<file path="config.mk">
export PLATFORM = ihp-sg13g2
export DESIGN_NAME = dose_scheduler
export DESIGN_NICKNAME = d
export VERILOG_FILES = /design/src/rtl/dose_scheduler.sv
export SDC_FILE = /design/constraint.sdc
export NUM_CORES = 1
export LEC_CHECK = 0
export BUFFER_PORTS_ARGS = -buffer_cell sg13g2_buf_2
export CORE_ASPECT_RATIO = 0.6
export CORE_MARGIN = 20
export CORE_UTILIZATION = 50
export DETAILED_ROUTE_END_ITERATION = 10
export GPL_TIMING_DRIVEN = 0
export PLACE_DENSITY = 0.77
export SLEW_MARGIN = 5
export SYNTH_ARGS = -nofsm -noshare
export SYNTH_HDL_FRONTEND = slang
export SYNTH_SLANG_ARGS = --single-unit
</file>
<file path="constraint.sdc">
create_clock -name clock -period 3.7 [get_ports clock]
set_input_delay 0 -clock clock [delete_from_list [all_inputs] [get_ports clock]]
set_output_delay 0 -clock clock [all_outputs]
set_load 0.05 [all_outputs]
</file>
<file path="src/rtl/dose_scheduler.sv">
// Multi-channel dose reminder: shared tick prescaler, per-channel interval countdown,
// alarm with grace window and saturating miss counters. Define DOSE_SNOOZE_EN for the snooze input.
module dose_scheduler #(
  parameter int N_CH     = 4,
  parameter int CNT_W    = 12,
  parameter int TICK_DIV = 1000,
  parameter int GRACE    = 30,
  parameter int MISS_W   = 4
`ifdef DOSE_SNOOZE_EN
  , parameter int SNOOZE_T = 5
`endif
) (
  input  logic                                       clock,
  input  logic                                       rst,
  input  logic [N_CH-1:0]                            enable,
  input  logic [N_CH-1:0]                            ack,
`ifdef DOSE_SNOOZE_EN
  input  logic [N_CH-1:0]                            snooze,
`endif
  input  logic                                       cfg_we,
  input  logic [((N_CH > 1) ? $clog2(N_CH) : 1)-1:0] cfg_ch,
  input  logic [CNT_W-1:0]                           cfg_interval,
  output logic [N_CH-1:0]                            alarm,
  output logic                                       alarm_any,
  output logic [((N_CH > 1) ? $clog2(N_CH) : 1)-1:0] active_ch,
  output logic [N_CH*MISS_W-1:0]                     missed_cnt,
  output logic                                       tick
);

  // state   | meaning
  // S_IDLE  | disabled or no interval stored
  // S_COUNT | counting remaining ticks to the next dose
  // S_ALARM | dose due, grace ticks running until ack or miss
  localparam logic [1:0] S_IDLE  = 2'd0;
  localparam logic [1:0] S_COUNT = 2'd1;
  localparam logic [1:0] S_ALARM = 2'd2;

  localparam int CH_W = (N_CH > 1) ? $clog2(N_CH) : 1;
  localparam int PS_W = $clog2(TICK_DIV);
  localparam int GR_W = $clog2(GRACE + 1);

  logic [PS_W-1:0]   pre_cnt;
  logic              tick_int;
  logic [1:0]        st       [N_CH];
  logic [1:0]        st_n     [N_CH];
  logic [CNT_W-1:0]  rem      [N_CH];
  logic [CNT_W-1:0]  rem_n    [N_CH];
  logic [GR_W-1:0]   gr       [N_CH];
  logic [GR_W-1:0]   gr_n     [N_CH];
  logic [MISS_W-1:0] miss     [N_CH];
  logic [MISS_W-1:0] miss_n   [N_CH];
  logic [CNT_W-1:0]  interval [N_CH];
  logic [N_CH-1:0]   reload;
  logic [N_CH-1:0]   alarm_n;
  logic [CH_W-1:0]   active_n;

  assign tick_int = (pre_cnt == PS_W'(TICK_DIV - 1));
  assign tick     = tick_int & ~rst;

  always_comb begin
    alarm_n  = '0;
    active_n = '0;
    reload   = '0;
    for (int ch = 0; ch < N_CH; ch++) begin
      st_n[ch]   = st[ch];
      rem_n[ch]  = rem[ch];
      gr_n[ch]   = gr[ch];
      miss_n[ch] = miss[ch];
      if (!enable[ch]) begin
        st_n[ch]  = S_IDLE;
        rem_n[ch] = '0;
        gr_n[ch]  = '0;
      end else begin
        case (st[ch])
          S_IDLE: reload[ch] = 1'b1;
          S_COUNT: begin
            if (tick_int) begin
              if (rem[ch] <= CNT_W'(1)) begin
                st_n[ch] = S_ALARM;
                gr_n[ch] = GR_W'(GRACE);
              end else begin
                rem_n[ch] = rem[ch] - 1'b1;
              end
            end
          end
          S_ALARM: begin
            if (ack[ch]) begin
              reload[ch] = 1'b1;
`ifdef DOSE_SNOOZE_EN
            end else if (snooze[ch]) begin
              st_n[ch]  = S_COUNT;
              rem_n[ch] = CNT_W'(SNOOZE_T);
`endif
            end else if (tick_int) begin
              if (gr[ch] <= GR_W'(1)) begin
                reload[ch] = 1'b1;
                if (miss[ch] != {MISS_W{1'b1}}) miss_n[ch] = miss[ch] + 1'b1;
              end else begin
                gr_n[ch] = gr[ch] - 1'b1;
              end
            end
          end
          default: st_n[ch] = S_IDLE;
        endcase
      end
      // A reload always reads the register as it stood before this edge's write.
      if (reload[ch]) begin
        if (interval[ch] == '0) begin
          st_n[ch] = S_IDLE;
        end else begin
          st_n[ch]  = S_COUNT;
          rem_n[ch] = interval[ch];
        end
      end
      alarm_n[ch] = (st_n[ch] == S_ALARM);
    end
    for (int ch = N_CH - 1; ch >= 0; ch--) begin
      if (alarm_n[ch]) active_n = CH_W'(ch);
    end
  end

  always_ff @(posedge clock) begin
    if (rst) begin
      pre_cnt   <= '0;
      alarm     <= '0;
      alarm_any <= 1'b0;
      active_ch <= '0;
      for (int ch = 0; ch < N_CH; ch++) begin
        st[ch]       <= S_IDLE;
        rem[ch]      <= '0;
        gr[ch]       <= '0;
        miss[ch]     <= '0;
        interval[ch] <= '0;
      end
    end else begin
      pre_cnt   <= tick_int ? '0 : pre_cnt + 1'b1;
      alarm     <= alarm_n;
      alarm_any <= |alarm_n;
      active_ch <= active_n;
      for (int ch = 0; ch < N_CH; ch++) begin
        st[ch]   <= st_n[ch];
        rem[ch]  <= rem_n[ch];
        gr[ch]   <= gr_n[ch];
        miss[ch] <= miss_n[ch];
      end
      if (cfg_we && (32'(cfg_ch) < N_CH)) interval[cfg_ch] <= cfg_interval;
    end
  end

  for (genvar g = 0; g < N_CH; g++) begin : g_miss
    assign missed_cnt[g*MISS_W +: MISS_W] = miss[g];
  end

endmodule

</file>
Yosys cells after proc, flatten, opt, wreduce, memory -nomap -nowiden
Memories as Yosys holds them, arrays and structs flattened.
Index checks and enable logic that the tools add are counted.
{"block": "totals", "ram_bits": 140, "elab_cells": 231, "n_memories": 5, "ff_bits": 17}
{"name": "interval", "words": 4, "word_bits": 12, "rd": 4, "rd_ports_with_merged_regs": 0, "write_ports": 4, "line": "52", "rtl": "logic [CNT_W-1:0] interval [N_CH];"}
{"name": "rem", "words": 4, "word_bits": 12, "rd": 4, "rd_ports_with_merged_regs": 0, "write_ports": 4, "line": "46", "rtl": "logic [CNT_W-1:0] rem [N_CH];"}
{"name": "gr", "words": 4, "word_bits": 5, "rd": 4, "rd_ports_with_merged_regs": 0, "write_ports": 4, "line": "48", "rtl": "logic [GR_W-1:0] gr [N_CH];"}
{"name": "miss", "words": 4, "word_bits": 4, "rd": 4, "rd_ports_with_merged_regs": 0, "write_ports": 4, "line": "50", "rtl": "logic [MISS_W-1:0] miss [N_CH];"}
{"name": "st", "words": 4, "word_bits": 2, "rd": 4, "rd_ports_with_merged_regs": 0, "write_ports": 4, "line": "44", "rtl": "logic [1:0] st [N_CH];"}
{"block": "classes", "bitwise": 18, "n_eq_ne": 17, "order_cmp": 8, "mux": 148, "n_reduce_logical": 17, "add_sub_neg": 13}
{"operator": "two-way mux 12 bit", "count": 29}
{"operator": "two-way mux 5 bit", "count": 28}
{"operator": "two-way mux 4 bit", "count": 28}
{"operator": "less-or-equal comparator 12 x 1 -> 1 bit (second input constant)", "count": 4}
{"operator": "zero test 12 bit", "count": 4}
{"operator": "subtractor 12 x 1 -> 12 bit (second input constant)", "count": 4}
{"operator": "two-way mux 2 bit", "count": 23}
{"operator": "one-hot mux 5 bit (2 select lines)", "count": 4}
{"operator": "two-way mux 1 bit", "count": 28}
{"operator": "less-or-equal comparator 5 x 1 -> 1 bit (second input constant)", "count": 4}
{"operator": "subtractor 5 x 1 -> 5 bit (second input constant)", "count": 4}
{"operator": "adder 4 x 1 -> 4 bit (second input constant)", "count": 4}
{"operator": "== test 2 bit (second input constant)", "count": 8}
{"operator": "inequality test 4 bit (second input constant)", "count": 4}
{"operator": "OR 1 bit", "count": 16}
{"operator": "one-hot mux 2 bit (2 select lines)", "count": 4}
{"operator": "OR reduction 12 bit", "count": 1}
{"operator": "OR reduction 2 bit", "count": 6}
{"operator": "adder 10 x 1 -> 10 bit (second input constant)", "count": 1}
{"operator": "== test 10 bit (second input constant)", "count": 1}
{"operator": "== test 2 x 1 -> 1 bit (second input constant)", "count": 4}
{"operator": "zero test 2 bit", "count": 4}
{"operator": "one-hot mux 1 bit (2 select lines)", "count": 4}
{"operator": "OR reduction 4 bit", "count": 1}
{"operator": "3 further kinds", "count": 3}

Logic depth before layout (Yosys ltp)
Gate-level depths: netlist of the first run.
An unclocked memory read counts as a cell.
{"block": "depth", "depth_word": 12, "ltp_mapped": 10, "depth_no_buf": 6}

Least setup slack after synthesis of the first run
OpenSTA, ideal clock, no wires.
{"block": "synth_timing", "kind": "register to register", "start": "reg pre_cnt[0]", "end": "mem rem[0][7]", "synth_period_minus_slack_ns": 1.380, "setup_slack_ns": 2.320, "required_time_ns": 3.573, "path_buffers": 3, "path_stages_with_launch": 10, "setup_ns": 0.127, "arrival_ns": 1.254, "cell_sequence": "dfrbpq_1 > and3_2 > buf_4 > and4_1 > buf_2 > buf_8 > nand3_1 > nor3_1 > mux2_1 > o21ai_1"}
{"item": "start: declaration", "line": "42", "rtl": "logic [PS_W-1:0] pre_cnt;"}
{"item": "start signal: assignment", "line": "136", "rtl": "pre_cnt <= tick_int ? '0 : pre_cnt + 1'b1;"}
{"item": "end: declaration", "line": "46"}

==> qor.txt, run 1 <==
Setup crit end kind: register
Clock root buffer master: buf_8
Final ANT Viol Nets: 0
Hold Crit Class: in -> reg
Count leader, synth: dfrbpq_1
Worst-case reg-to-reg path depth: 12
Peak VDD IR: 5.94 mV
R2R Path Start: pre_cnt[7]
Area after DPL: 0.0164 sq mm
Max Clk Rate: 0.453 GHz
Post-CTS Setup Bufs: 0
Drt first-iter violations: 343
Grt ovf: 0
Violated checks: max-fanout violations
Crit path DAT: 2.43 ns
Seq/Total Area, Yosys: 51.0%
Logic pwr share: 4.7%
Number of iterations in the first detailed-routing pass: 4
Hold Path Sink: gr[1][3]
Vias: 7129
GPL Wtd Cong: 0.496
Fin crit period: 2.21 ns
CP max FO: 8
WP data required: 3.92 ns
Slew headroom: 85.5%
Inst Count DP: 1148
Worst R2R End: gr[1][2]
Synthesis-to-layout area growth: 25.2%
Skew final: 0.00782 ns
Prevailing post-synth register cell: dfrbpq_1
Vias in the first global route: 7379
Clock share of power: 42.8%
Switching power: 0.731 mW
Post-Layout Inst Area: 0.0184 sq mm
Non-Filler Instances: 1230
CTS H-Tree Depth: 5
Hpwl dp: 23000 um
Flop pwr share: 52.6%
Mapped Cells: 920
Post-synth top cells: 153 x dfrbpq_1, 126 x nand2_1, 88 x o21ai_1, 72 x nor2_1, 53 x nor3_1
Port Buf Inserts: 45
Tap cells: 0
Setup CP Type: reg -> reg
Unrepaired setup endpoints after global routing: no
Unique masters post-synth: 36
Hold path depth: 4
Largest net degree at the start of global routing: 17
Max-slew violations: 0
Total negative slack: 0 ns
Clk slew on worst S/H paths: 0.03 ns
Lkg Pwr: 732 nW
Fin nets: 1250
Status: finished with violations
Clk sinks: 153
Core Footprint: 0.0284 sq mm
Syn Area/Cell: 16.0 sq um
P_int: 3.64 mW
Yosys top cell area share: 51.0%
Row count: 34
Max-fanout violation count: 1
Post-synth top area cell: dfrbpq_1
Maxcap violations: 0
DRC viols: 0
CTS tree: done
Final setup fails: 0
Synth Warn #: 1
Share of cells above drive strength 1: 11.3%
Inserted Clock Buffers: 49
Top cells by area, synth: dfrbpq_1 51%, nand2_1 6.2%, o21ai_1 5.4%, nor2_1 3.6%, nor3_1 3.3%
Ant. Diodes: 0
Die X: 261 um
Die Area: 0.0451 sq mm
Switching Share: 16.7%
CP startpoint kind: register
Initial Util: 51.8%
Initial antenna violation count: 0
Clock tree buffer depth: 3
Worst hold start: ack[1]
Total length of routed wires: 30800 um
Final Hold Viols: 0
IO Pins: 49
Period utilization: 59.7%
First-pass GRT wire length: 48400 um
FF+latch count, synth: 153
Pwr/cell area: 238 mW/mm^2
DR WL/cell: 25.0 um
Worst-Skew Late Latency: 0.37 ns
All-Layer GR Usage: 9.16%
Flop2flop setup slack: 1.49 ns
DR vias/cell: 5.80
Cell Area, Synth: 0.0147 sq mm
Slew @ Worst Pin: 0.363 ns
DIE HEIGHT: 173 um
==> worst max-delay path, stage by stage (launching register included) <==
cell      delay, ns
dfrbpq_1       0.21
and4_1         0.16
buf_2          0.10
nand4_1        0.12
buf_4          0.11
buf_1          0.19
buf_8          0.13
buf_1          0.21
buf_2          0.17
buf_1          0.24
nor2_2         0.20
a21oi_1        0.11
nor3_1         0.12
==> worst max-delay path by stage <==
stage	end	from	slack, ns	depth (start not counted)
floorplan	rem[0][7]	pre_cnt[0]	2.32	9
global placement	rem[0][1]	pre_cnt[7]	2.02	9
detailed placement	gr[1][2]	pre_cnt[0]	1.55	12
CTS	gr[1][2]	pre_cnt[0]	1.54	12
global route	gr[1][2]	pre_cnt[0]	1.38	12
finish	gr[1][2]	pre_cnt[7]	1.49	12
==> kinds of logic after synthesis <==
family          after synthesis  share of synthesized area (%)
xor+xnor                     41                           4.05
flops                       153                           51.0
mux                           8                          0.988
other cells                   1                         0.0494
buf+inv                     114                           5.79
simple gates                430                           26.6
compound gates              173                           11.5
==> layout by cell type, fill, tap and decap left out, drive strengths merged, types with 8 or more instances in the layout <==
cell         count
a21o            10
a21oi           37
a22oi           32
and2            16
and4            14
buf            190
dfrbpq         153
dlygate4sd3     26
inv             56
mux2             8
nand2          127
nand2b          19
nand3           29
nor2            74
nor2b           20
nor3            56
nor4            39
o21ai           88
or2              9
tiehi          153
xnor2           14
xor2            27
==> sequential cells by signal (all words and copies together) (netlist names) <==
name / count
active_ch: 2
alarm: 3
alarm_any: 1
gr: 20
interval: 48
miss: 16
pre_cnt: 10
rem: 48
st: 5
==> power groups by stage <==
stage                     combinational [mW]  sequential [mW]  clock (mW)
after floorplan                        0.123             2.31           0
after global placement                 0.172             2.32           0
after detailed placement               0.183             2.32           0
after CTS                              0.199             2.30        1.88
after global routing                   0.226             2.30        1.96
final                                  0.205             2.30        1.87
==> area by class of cell <==
class	instances	area, sq um
clock buffer	49	1500
sequential	153	7500
clock inverter	7	38.1
timing repair buffer	102	1060
buffer	65	584
tie	153	1110
multi-input combinational	652	6340
fill	1437	9980
inverter	49	267
==> metal layers <==
layer	GRT usage [%]	up-vias	routed length, um
Metal1	-	3747	-
Metal2	20.2	3186	14100
Metal3	16.7	191	15600
Metal4	0.210	5	1050
Metal5	0	-	57
==> per-stage QoR <==
step                hold WS (ns)  power [mW]  setup WS (ns)  utilization [%]
floorplan                 0.0956        2.43           2.32                -
global placement           0.202        2.49           2.02             57.1
detailed placement         0.212        2.50           1.55             57.9
CTS                      0.00469        4.38           1.54             64.8
global route              0.0271        4.49           1.38             64.8
finish                    0.0351        4.37           1.49             64.8
==> timing repair <==
item | CTS | global route
endpoints found under the hold margin | 87 | 0
hold buffers | 26 | 0
gates resized for setup | 0 | 0
Note: power is estimated with default switching activity, not from simulation.
==> run 2: changes to the inputs <==
--- a/config.mk
+++ b/config.mk
@@ -5,13 +5,14 @@
 export SDC_FILE = /design/constraint.sdc
 export NUM_CORES = 1
 export LEC_CHECK = 0
+export ABC_AREA = 1
 export BUFFER_PORTS_ARGS = -buffer_cell sg13g2_buf_2
 export CORE_ASPECT_RATIO = 0.6
 export CORE_MARGIN = 20
 export CORE_UTILIZATION = 50
 export DETAILED_ROUTE_END_ITERATION = 10
 export GPL_TIMING_DRIVEN = 0
-export PLACE_DENSITY = 0.77
+export PLACE_DENSITY = 0.76
 export SLEW_MARGIN = 5
 export SYNTH_ARGS = -nofsm -noshare
 export SYNTH_HDL_FRONTEND = slang
==> constraint.sdc (replaced) <==
create_clock -name clock -period 2.3 [get_ports clock]
set_input_delay 0 -clock clock [delete_from_list [all_inputs] [get_ports clock]]
set_output_delay 0 -clock clock [all_outputs]
set_load 0.05 [all_outputs]
==> run 2 against run 1 <==
Net effect: non-clock buffer count shrank 37; clock power is 60% higher; synthesized area is 2.7% higher; the run ends with negative hold slack, max-fanout violations unresolved.
==> qor.txt, run 2 <==
Synthesis-to-layout area growth: 24.2%
WL Metal2: 14800 um (+5.5%)
Skew final: 0.00808 ns (+0.000258 ns)
P_int: 5.85 mW (+60%)
Cell Area, Synth: 0.0151 sq mm (+2.7%)
Logic pwr share: 4.5% (-0.2 points)
Status: finished with violations
IO Pins: 49 (unchanged)
DRC viols: 0 (unchanged)
CP startpoint kind: register
Clock share of power: 42.7% (about the same)
Buf+Inv Stages, Crit Path: 2 (-5)
Lkg Pwr: 721 nW (-1.5%)
Grt ovf: 0 (unchanged)
# hold bufs at CTS: 24 (-7.7%)
CP max FO: 8 (unchanged)
Ant. Diodes: 0 (unchanged)
Fillers: 1511 (+5.1%)
Total negative slack: 0 ns (unchanged)
DR WL/cell: 21.7 um (-13%)
Area after DPL: 0.0168 sq mm (+2.2%)
Row count: 34 (unchanged)
First-pass GRT wire length: 47600 um (-1.5%)
CTS H-Tree Depth: 5 (unchanged)
Post-synthesis compound-gate area fraction: 10.6% (-0.94 points)
Final ANT Viol Nets: 0 (unchanged)
Hold WS: -0.0000764 ns (-0.0352 ns)
Fin crit period: 1.92 ns (-0.289 ns)
Simple-Gate Fraction of Synth Area: 31.3% (+4.7 points)
Max-fanout violation count: 1 (unchanged)
Post-synth top area cell: dfrbpq_1
Main combinational cell family by area after synthesis: simple AND/OR/NAND/NOR gates
Inserted Clock Buffers: 49 (unchanged)
Yosys top cell area share: 49.7% (-1.3 points)
Clk slew on worst S/H paths: 0.03 ns (about the same)
Crit path top cell by count: nand2_2
Setup crit end kind: register
Wire length on Metal3: 14300 um (-8.4%)
DIE HEIGHT: 175 um (+1.0%)
Max incr delay on CP: 0.27 ns (+0.03 ns)
Final Hold Viols: 1 (+1)
Commonest non-fill, non-tap cell in the layout: nand2_1
Family with the most delay on the worst path: simple AND/OR/NAND/NOR gates
Flop pwr share: 52.7% (about the same)
Worst-Skew Late Latency: 0.37 ns (about the same)
Initial Util: 52.5% (+0.69 points)
Largest net degree at the start of global routing: 17 (unchanged)
Post-Layout Inst Area: 0.0187 sq mm (+1.8%)
Number of iterations in the first detailed-routing pass: 4 (unchanged)
Post_cts resized: 0 (unchanged)
CTS tree: done
All-Layer GR Usage: 8.72% (-0.44 points)
Setup CP Type: reg -> reg
Final Power: 7.00 mW (+60%)
Unrepaired setup endpoints after global routing: no
DR vias/cell: 5.42 (-6.4%)
Vias: 7457 (+4.6%)
Pre-CTS WS: 0.400 ns (-1.15 ns)
Prevailing post-synth register cell: dfrbpq_1
Clock tree buffer depth: 3 (unchanged)
Slew @ Worst Pin: 0.327 ns (-0.0359 ns)
Slowest cell on crit path: buf_1
Initial antenna violation count: 0 (unchanged)
Top Registers: interval x48, rem x48, gr x20
Mux cell area share after synthesis: 0% (-0.99 points)
Seq/Total Area, Yosys: 49.7% (-1.3 points)
Final setup fails: 0 (unchanged)
Synth Warn #: 1 (unchanged)
Vias in the first global route: 7660 (+3.8%)
Post-CTS Setup Bufs: 0 (unchanged)
Clock root buffer master: buf_8
Syn Area/Cell: 14.1 sq um (-12%)
Total length of routed wires: 29800 um (-3.1%)
Fin worst setup slack: 0.381 ns (-1.11 ns)
Mapped Cells: 1071 (+16%)
Hold Crit Class: in -> reg
Violated checks: negative hold slack, max-fanout violations
Pwr/cell area: 374 mW/mm^2 (+57%)
Max-slew violations: 0 (unchanged)
Port Buf Inserts: 47 (+4.4%)
GPL Wtd Cong: 0.468 (-5.7%)
Peak VDD IR: 7.66 mV (+29%)
Fin nets: 1395 (+12%)
Post-synth top cells: 260 x nand2_1, 153 x dfrbpq_1, 115 x nor2_1, 102 x inv_1, 94 x o21ai_1
Switching Share: 16.5% (-0.24 points)
WP data required: 2.53 ns (-1.39 ns)
Core Footprint: 0.0287 sq mm (+1.3%)
Most frequent cells in the layout: 260 x nand2_1, 153 x dfrbpq_1, 153 x tiehi, 115 x nor2_1, 109 x inv_1
Die X: 264 um (+1.1%)
Drt first-iter violations: 376 (+9.6%)
Tap cells: 0 (unchanged)
Count leader, synth: nand2_1
Max Clk Rate: 0.521 GHz (+15%)
Cell Chain, Critical Path: nand2_2 > nor2_2 > nand2_2 > nor2_1 > buf_8 > buf_1 > nand2_2 > nor2_1 > o21ai_1 > nand2b_1 > a21oi_1
FF+latch count, synth: 153 (unchanged)
Period utilization: 83.5% (+24 points)
Maxcap violations: 0 (unchanged)
Share of cells above drive strength 1: 11.0% (-0.32 points)
Crit path DAT: 2.15 ns (-0.28 ns)
Metal4 wire len: 559 um (-47%)
Hpwl dp: 23300 um (+1.1%)
Die Area: 0.0461 sq mm (+2.1%)
XOR/XNOR Fraction of Synth Area: 2.02% (-2.0 points)
Clk sinks: 153 (unchanged)
Slew headroom: 87.0% (+1.4 points)
Top cells by area, synth: dfrbpq_1 50%, nand2_1 13%, o21ai_1 5.7%, nor2_1 5.5%, a21oi_1 4.9%
Unique masters post-synth: 29 (-19%)
Switching power: 1.15 mW (+58%)
-- run 2: changes by cell type after synthesis, sizes merged, moves of 14 or more --
cell   before  now
nor4       39   15
xor2       27    3
a22oi      32    1
and4       14    0
nand2     127  283
nor2       74  122
inv        49  109
buf        65   34
a21oi      37   81
nor3       56   42
-- run 2: power by group through the flow --
stage                     clock network [mW]  logic, mW  registers [mW]
final                                   2.99      0.317            3.69
after global routing                    3.14      0.352            3.69
after CTS                               3.01      0.311            3.69
after detailed placement                   0      0.284            3.72
after global placement                     0      0.268            3.72
after floorplan                            0      0.196            3.71
-- run 2: cell families after synthesis --
| logic type | after synthesis |
|---|---|
| buffers and inverters | 143 |
| AND/OR/NAND/NOR | 577 |
| XOR/XNOR | 21 |
| flip-flops | 153 |
| other | 1 |
| AO/OA/AOI/OAI | 176 |
-- run 2: worst register-to-register path, delay by kind of cell (launching register included) --
family	cells	stage delay, ns
AOI/OAI and AO/OA	2	0.23
buffers and inverters	2	0.38
DFF	1	0.20
and+or+nand+nor	7	0.97
-- run 2: cell type report --
cell class                 instances  area, sq um  share of cell area (%)
multi-input combinational        774         6620                    35.4
sequential                       153         7500                    40.0
timing repair buffer              96         1000                    5.34
clock buffer                      49         1500                    8.03
clock inverter                     7         38.1                   0.203
buffer                            34          341                    1.82
tie                              153         1110                    5.93
inverter                         109          617                    3.29
-- run 2: worst paths after layout --
path               from           end  slack [ns]  cells after the start
max          pre_cnt[0]  active_ch[0]        0.38                     11
min                 rst      gr[2][0]    -0.00008                      4
max reg2reg  pre_cnt[0]  active_ch[0]        0.38                     11
min reg2reg    gr[3][4]      gr[3][4]        0.28                      2
-- run 2: through the flow --
stage	hold WS, ns	utilization [%]	std cells
final	-0.0000764	65.1	1375
after global routing	0.0227	65.1	1375
after CTS	0.00413	65.1	1375
after detailed placement	0.229	58.4	1295
after global placement	0.232	57.8	1270
after floorplan	0.117	-	1223
-- run 2: per-layer routing --
| metal | GRT usage [%] | part of all wire [%] |
|---|---|---|
| Metal2 | 19.8 | 50 |
| Metal3 | 15.4 | 48 |
| Metal4 | 0.00937 | 1.9 |
| Metal5 | 0.0600 | 0.47 |
==> run 3: changes to the inputs <==
--- a/config.mk
+++ b/config.mk
@@ -12,7 +12,7 @@
 export CORE_UTILIZATION = 50
 export DETAILED_ROUTE_END_ITERATION = 10
 export GPL_TIMING_DRIVEN = 0
-export PLACE_DENSITY = 0.76
+export PLACE_DENSITY = 0.79
 export SLEW_MARGIN = 5
 export SYNTH_ARGS = -nofsm -noshare
 export SYNTH_HDL_FRONTEND = slang
==> constraint.sdc (replaced) <==
create_clock -name clock -period 1.7 [get_ports clock]
set_input_delay 0 -clock clock [delete_from_list [all_inputs] [get_ports clock]]
set_output_delay 0 -clock clock [all_outputs]
set_load 0.05 [all_outputs]
==> run 3 against run 2 <==
Net effect: the flow finishes with violations (max-fanout violations); maximum frequency grew 19%; flip-flop and latch count is the same; setup slack lost 0.29 ns; routed wire length grew 1.2%; hold slack gained 0.031 ns; final cell count grew 0.95%; cell area grew 0.89%; clock power grew 35%; clock-buffer cell count is the same; critical path type unchanged; largest power group unchanged.
==> qor.txt, run 3 (synthesis gave the netlist of run 2 again) <==
Tap cells: 0 (unchanged)
Core Footprint: 0.0287 sq mm (unchanged)
Synthesis-to-layout area growth: 25.3%
GPL Wtd Cong: 0.471 (+0.62%)
Final Hold Viols: 0 (-1)
Peak VDD IR: 9.90 mV (+29%)
CP max FO: 8 (unchanged)
All-Layer GR Usage: 8.74% (+0.017 points)
Fin crit period: 1.61 ns (-0.309 ns)
Wire length on Metal3: 14300 um (+0.30%)
Initial antenna violation count: 0 (unchanged)
Max Clk Rate: 0.621 GHz (+19%)
Max incr delay on CP: 0.22 ns (-0.05 ns)
Commonest non-fill, non-tap cell in the layout: nand2_1
Hold WS: 0.0310 ns (+0.0311 ns)
Clk slew on worst S/H paths: 0.03 ns (about the same)
CP startpoint kind: register
Number of iterations in the first detailed-routing pass: 5 (+1)
Cell Chain, Critical Path: nand2_2 > nor2_2 > nand2_2 > buf_1 > nor3_2 > buf_1 > nand2_2 > nand2_1 > nand2_1 > nand2_2 > nor2_1 > nor2_1
Skew final: 0.0105 ns (+0.00246 ns)
DR vias/cell: 5.45 (+0.55%)
DIE HEIGHT: 175 um (unchanged)
Final setup fails: 0 (unchanged)
Vias: 7569 (+1.5%)
Hold Crit Class: in -> reg
Largest net degree at the start of global routing: 17 (unchanged)
WL Metal2: 15100 um (+1.6%)
Unrepaired setup endpoints after global routing: no
Final Power: 9.48 mW (+35%)
Slew headroom: 87.3% (+0.32 points)
Violated checks: max-fanout violations
Die Area: 0.0461 sq mm (unchanged)
Period utilization: 94.7% (+11 points)
Grt ovf: 0 (unchanged)
Fillers: 1420 (-6.0%)
Max-fanout violation count: 1 (unchanged)
Share of cells above drive strength 1: 11.6% (+0.62 points)
Maxcap violations: 0 (unchanged)
Fin nets: 1408 (+0.93%)
Area after DPL: 0.0168 sq mm (about the same)
Worst-Skew Late Latency: 0.37 ns (about the same)
Metal4 wire len: 755 um (+35%)
Clk sinks: 153 (unchanged)
First-pass GRT wire length: 47900 um (+0.48%)
DR WL/cell: 21.7 um (+0.21%)
WP data required: 1.94 ns (-0.59 ns)
DRC viols: 0 (unchanged)
Ant. Diodes: 0 (unchanged)
Slowest cell on crit path: buf_1
Total length of routed wires: 30200 um (+1.2%)
Clock root buffer master: buf_8
Row count: 34 (unchanged)
Status: finished with violations
Inserted Clock Buffers: 49 (unchanged)
IO Pins: 49 (unchanged)
Crit path DAT: 1.85 ns (-0.30 ns)
Slew @ Worst Pin: 0.319 ns (-0.00809 ns)
Initial Util: 52.5% (unchanged)
Setup CP Type: reg -> reg
Max-slew violations: 0 (unchanged)
Total negative slack: 0 ns (unchanged)
Final ANT Viol Nets: 0 (unchanged)
Lkg Pwr: 731 nW (+1.4%)
Drt first-iter violations: 452 (+20%)
Most frequent cells in the layout: 257 x nand2_1, 153 x dfrbpq_1, 153 x tiehi, 115 x nor2_1, 109 x inv_1
Crit path top cell by count: nand2_2
Port Buf Inserts: 47 (unchanged)
Pwr/cell area: 502 mW/mm^2 (+34%)
Die X: 264 um (unchanged)
Final core occ: 65.7% (+0.58 points)
Clock tree buffer depth: 3 (unchanged)
Setup crit end kind: register
Top Registers: interval x48, rem x48, gr x20
Hpwl dp: 23100 um (-0.64%)
Post-Layout Inst Area: 0.0189 sq mm (+0.89%)
Vias in the first global route: 7686 (+0.34%)
CTS H-Tree Depth: 5 (unchanged)
CTS tree: done
[run 3: cell types whose count changed in the layout (fill, tap and decap cells not counted), sizes merged]
cell and delta:
buf +12, dlygate4sd3 +1
[run 3: stage by stage]
step           cells  setup slack (ns)
5_1_grt         1388           0.00624
2_1_floorplan   1223             0.511
4_1_cts         1378            0.0169
3_5_place_dp    1294            -0.187
6_report        1388            0.0900
3_3_place_gp    1270             0.175
[run 3: final timing paths]
check        depth (start not counted)  slack (ns)        from          to
max reg2reg                         12        0.09  pre_cnt[0]   alarm_any
min                                  4        0.03         rst    gr[3][0]
min reg2reg                          1        0.28  pre_cnt[0]  pre_cnt[0]
max                                 12        0.09  pre_cnt[0]   alarm_any
[run 3: layout make-up]
type                       count  area [sq um]  share of cell area, %
sequential                   153          7500                   39.7
multi-input combinational    774          6630                   35.1
clock buffer                  49          1500                   7.96
timing repair buffer         109          1160                   6.12
tie                          153          1110                   5.88
inverter                     109           617                   3.26
buffer                        34           341                   1.81
clock inverter                 7          38.1                  0.202
[run 3: what timing repair did]
item,CTS,global route
setup endpoints to repair,55,37
hold endpoints to repair,103,0
hold buffers,25,0
pin swaps,2,3
setup buffers,3,9
gates resized for setup,4,6
[run 3: power by group]
| part | switching [mW] | internal (mW) | total (mW) |
|---|---|---|---|
| Sequential | 0.0340 | 4.96 | 4.99 |
| Clock | 1.25 | 2.80 | 4.05 |
| Combinational | 0.279 | 0.153 | 0.432 |
| Total | 1.57 | 7.91 | 9.48 |
[run 3: metal layers]
layer	GRT usage (%)	vias to the layer above	part of all wire, %
Metal5	0	-	0.027
Metal3	15.3	168	48
Metal1	-	4053	-
Metal4	0.0281	4	2.5
Metal2	20.0	3344	50
[run 3: worst max-delay path, delay by kind of cell (launching register included)]
family,cells,cell delay [ns]
and+or+nand+nor,10,0.91
buffers and inverters,2,0.37
DFF,1,0.20
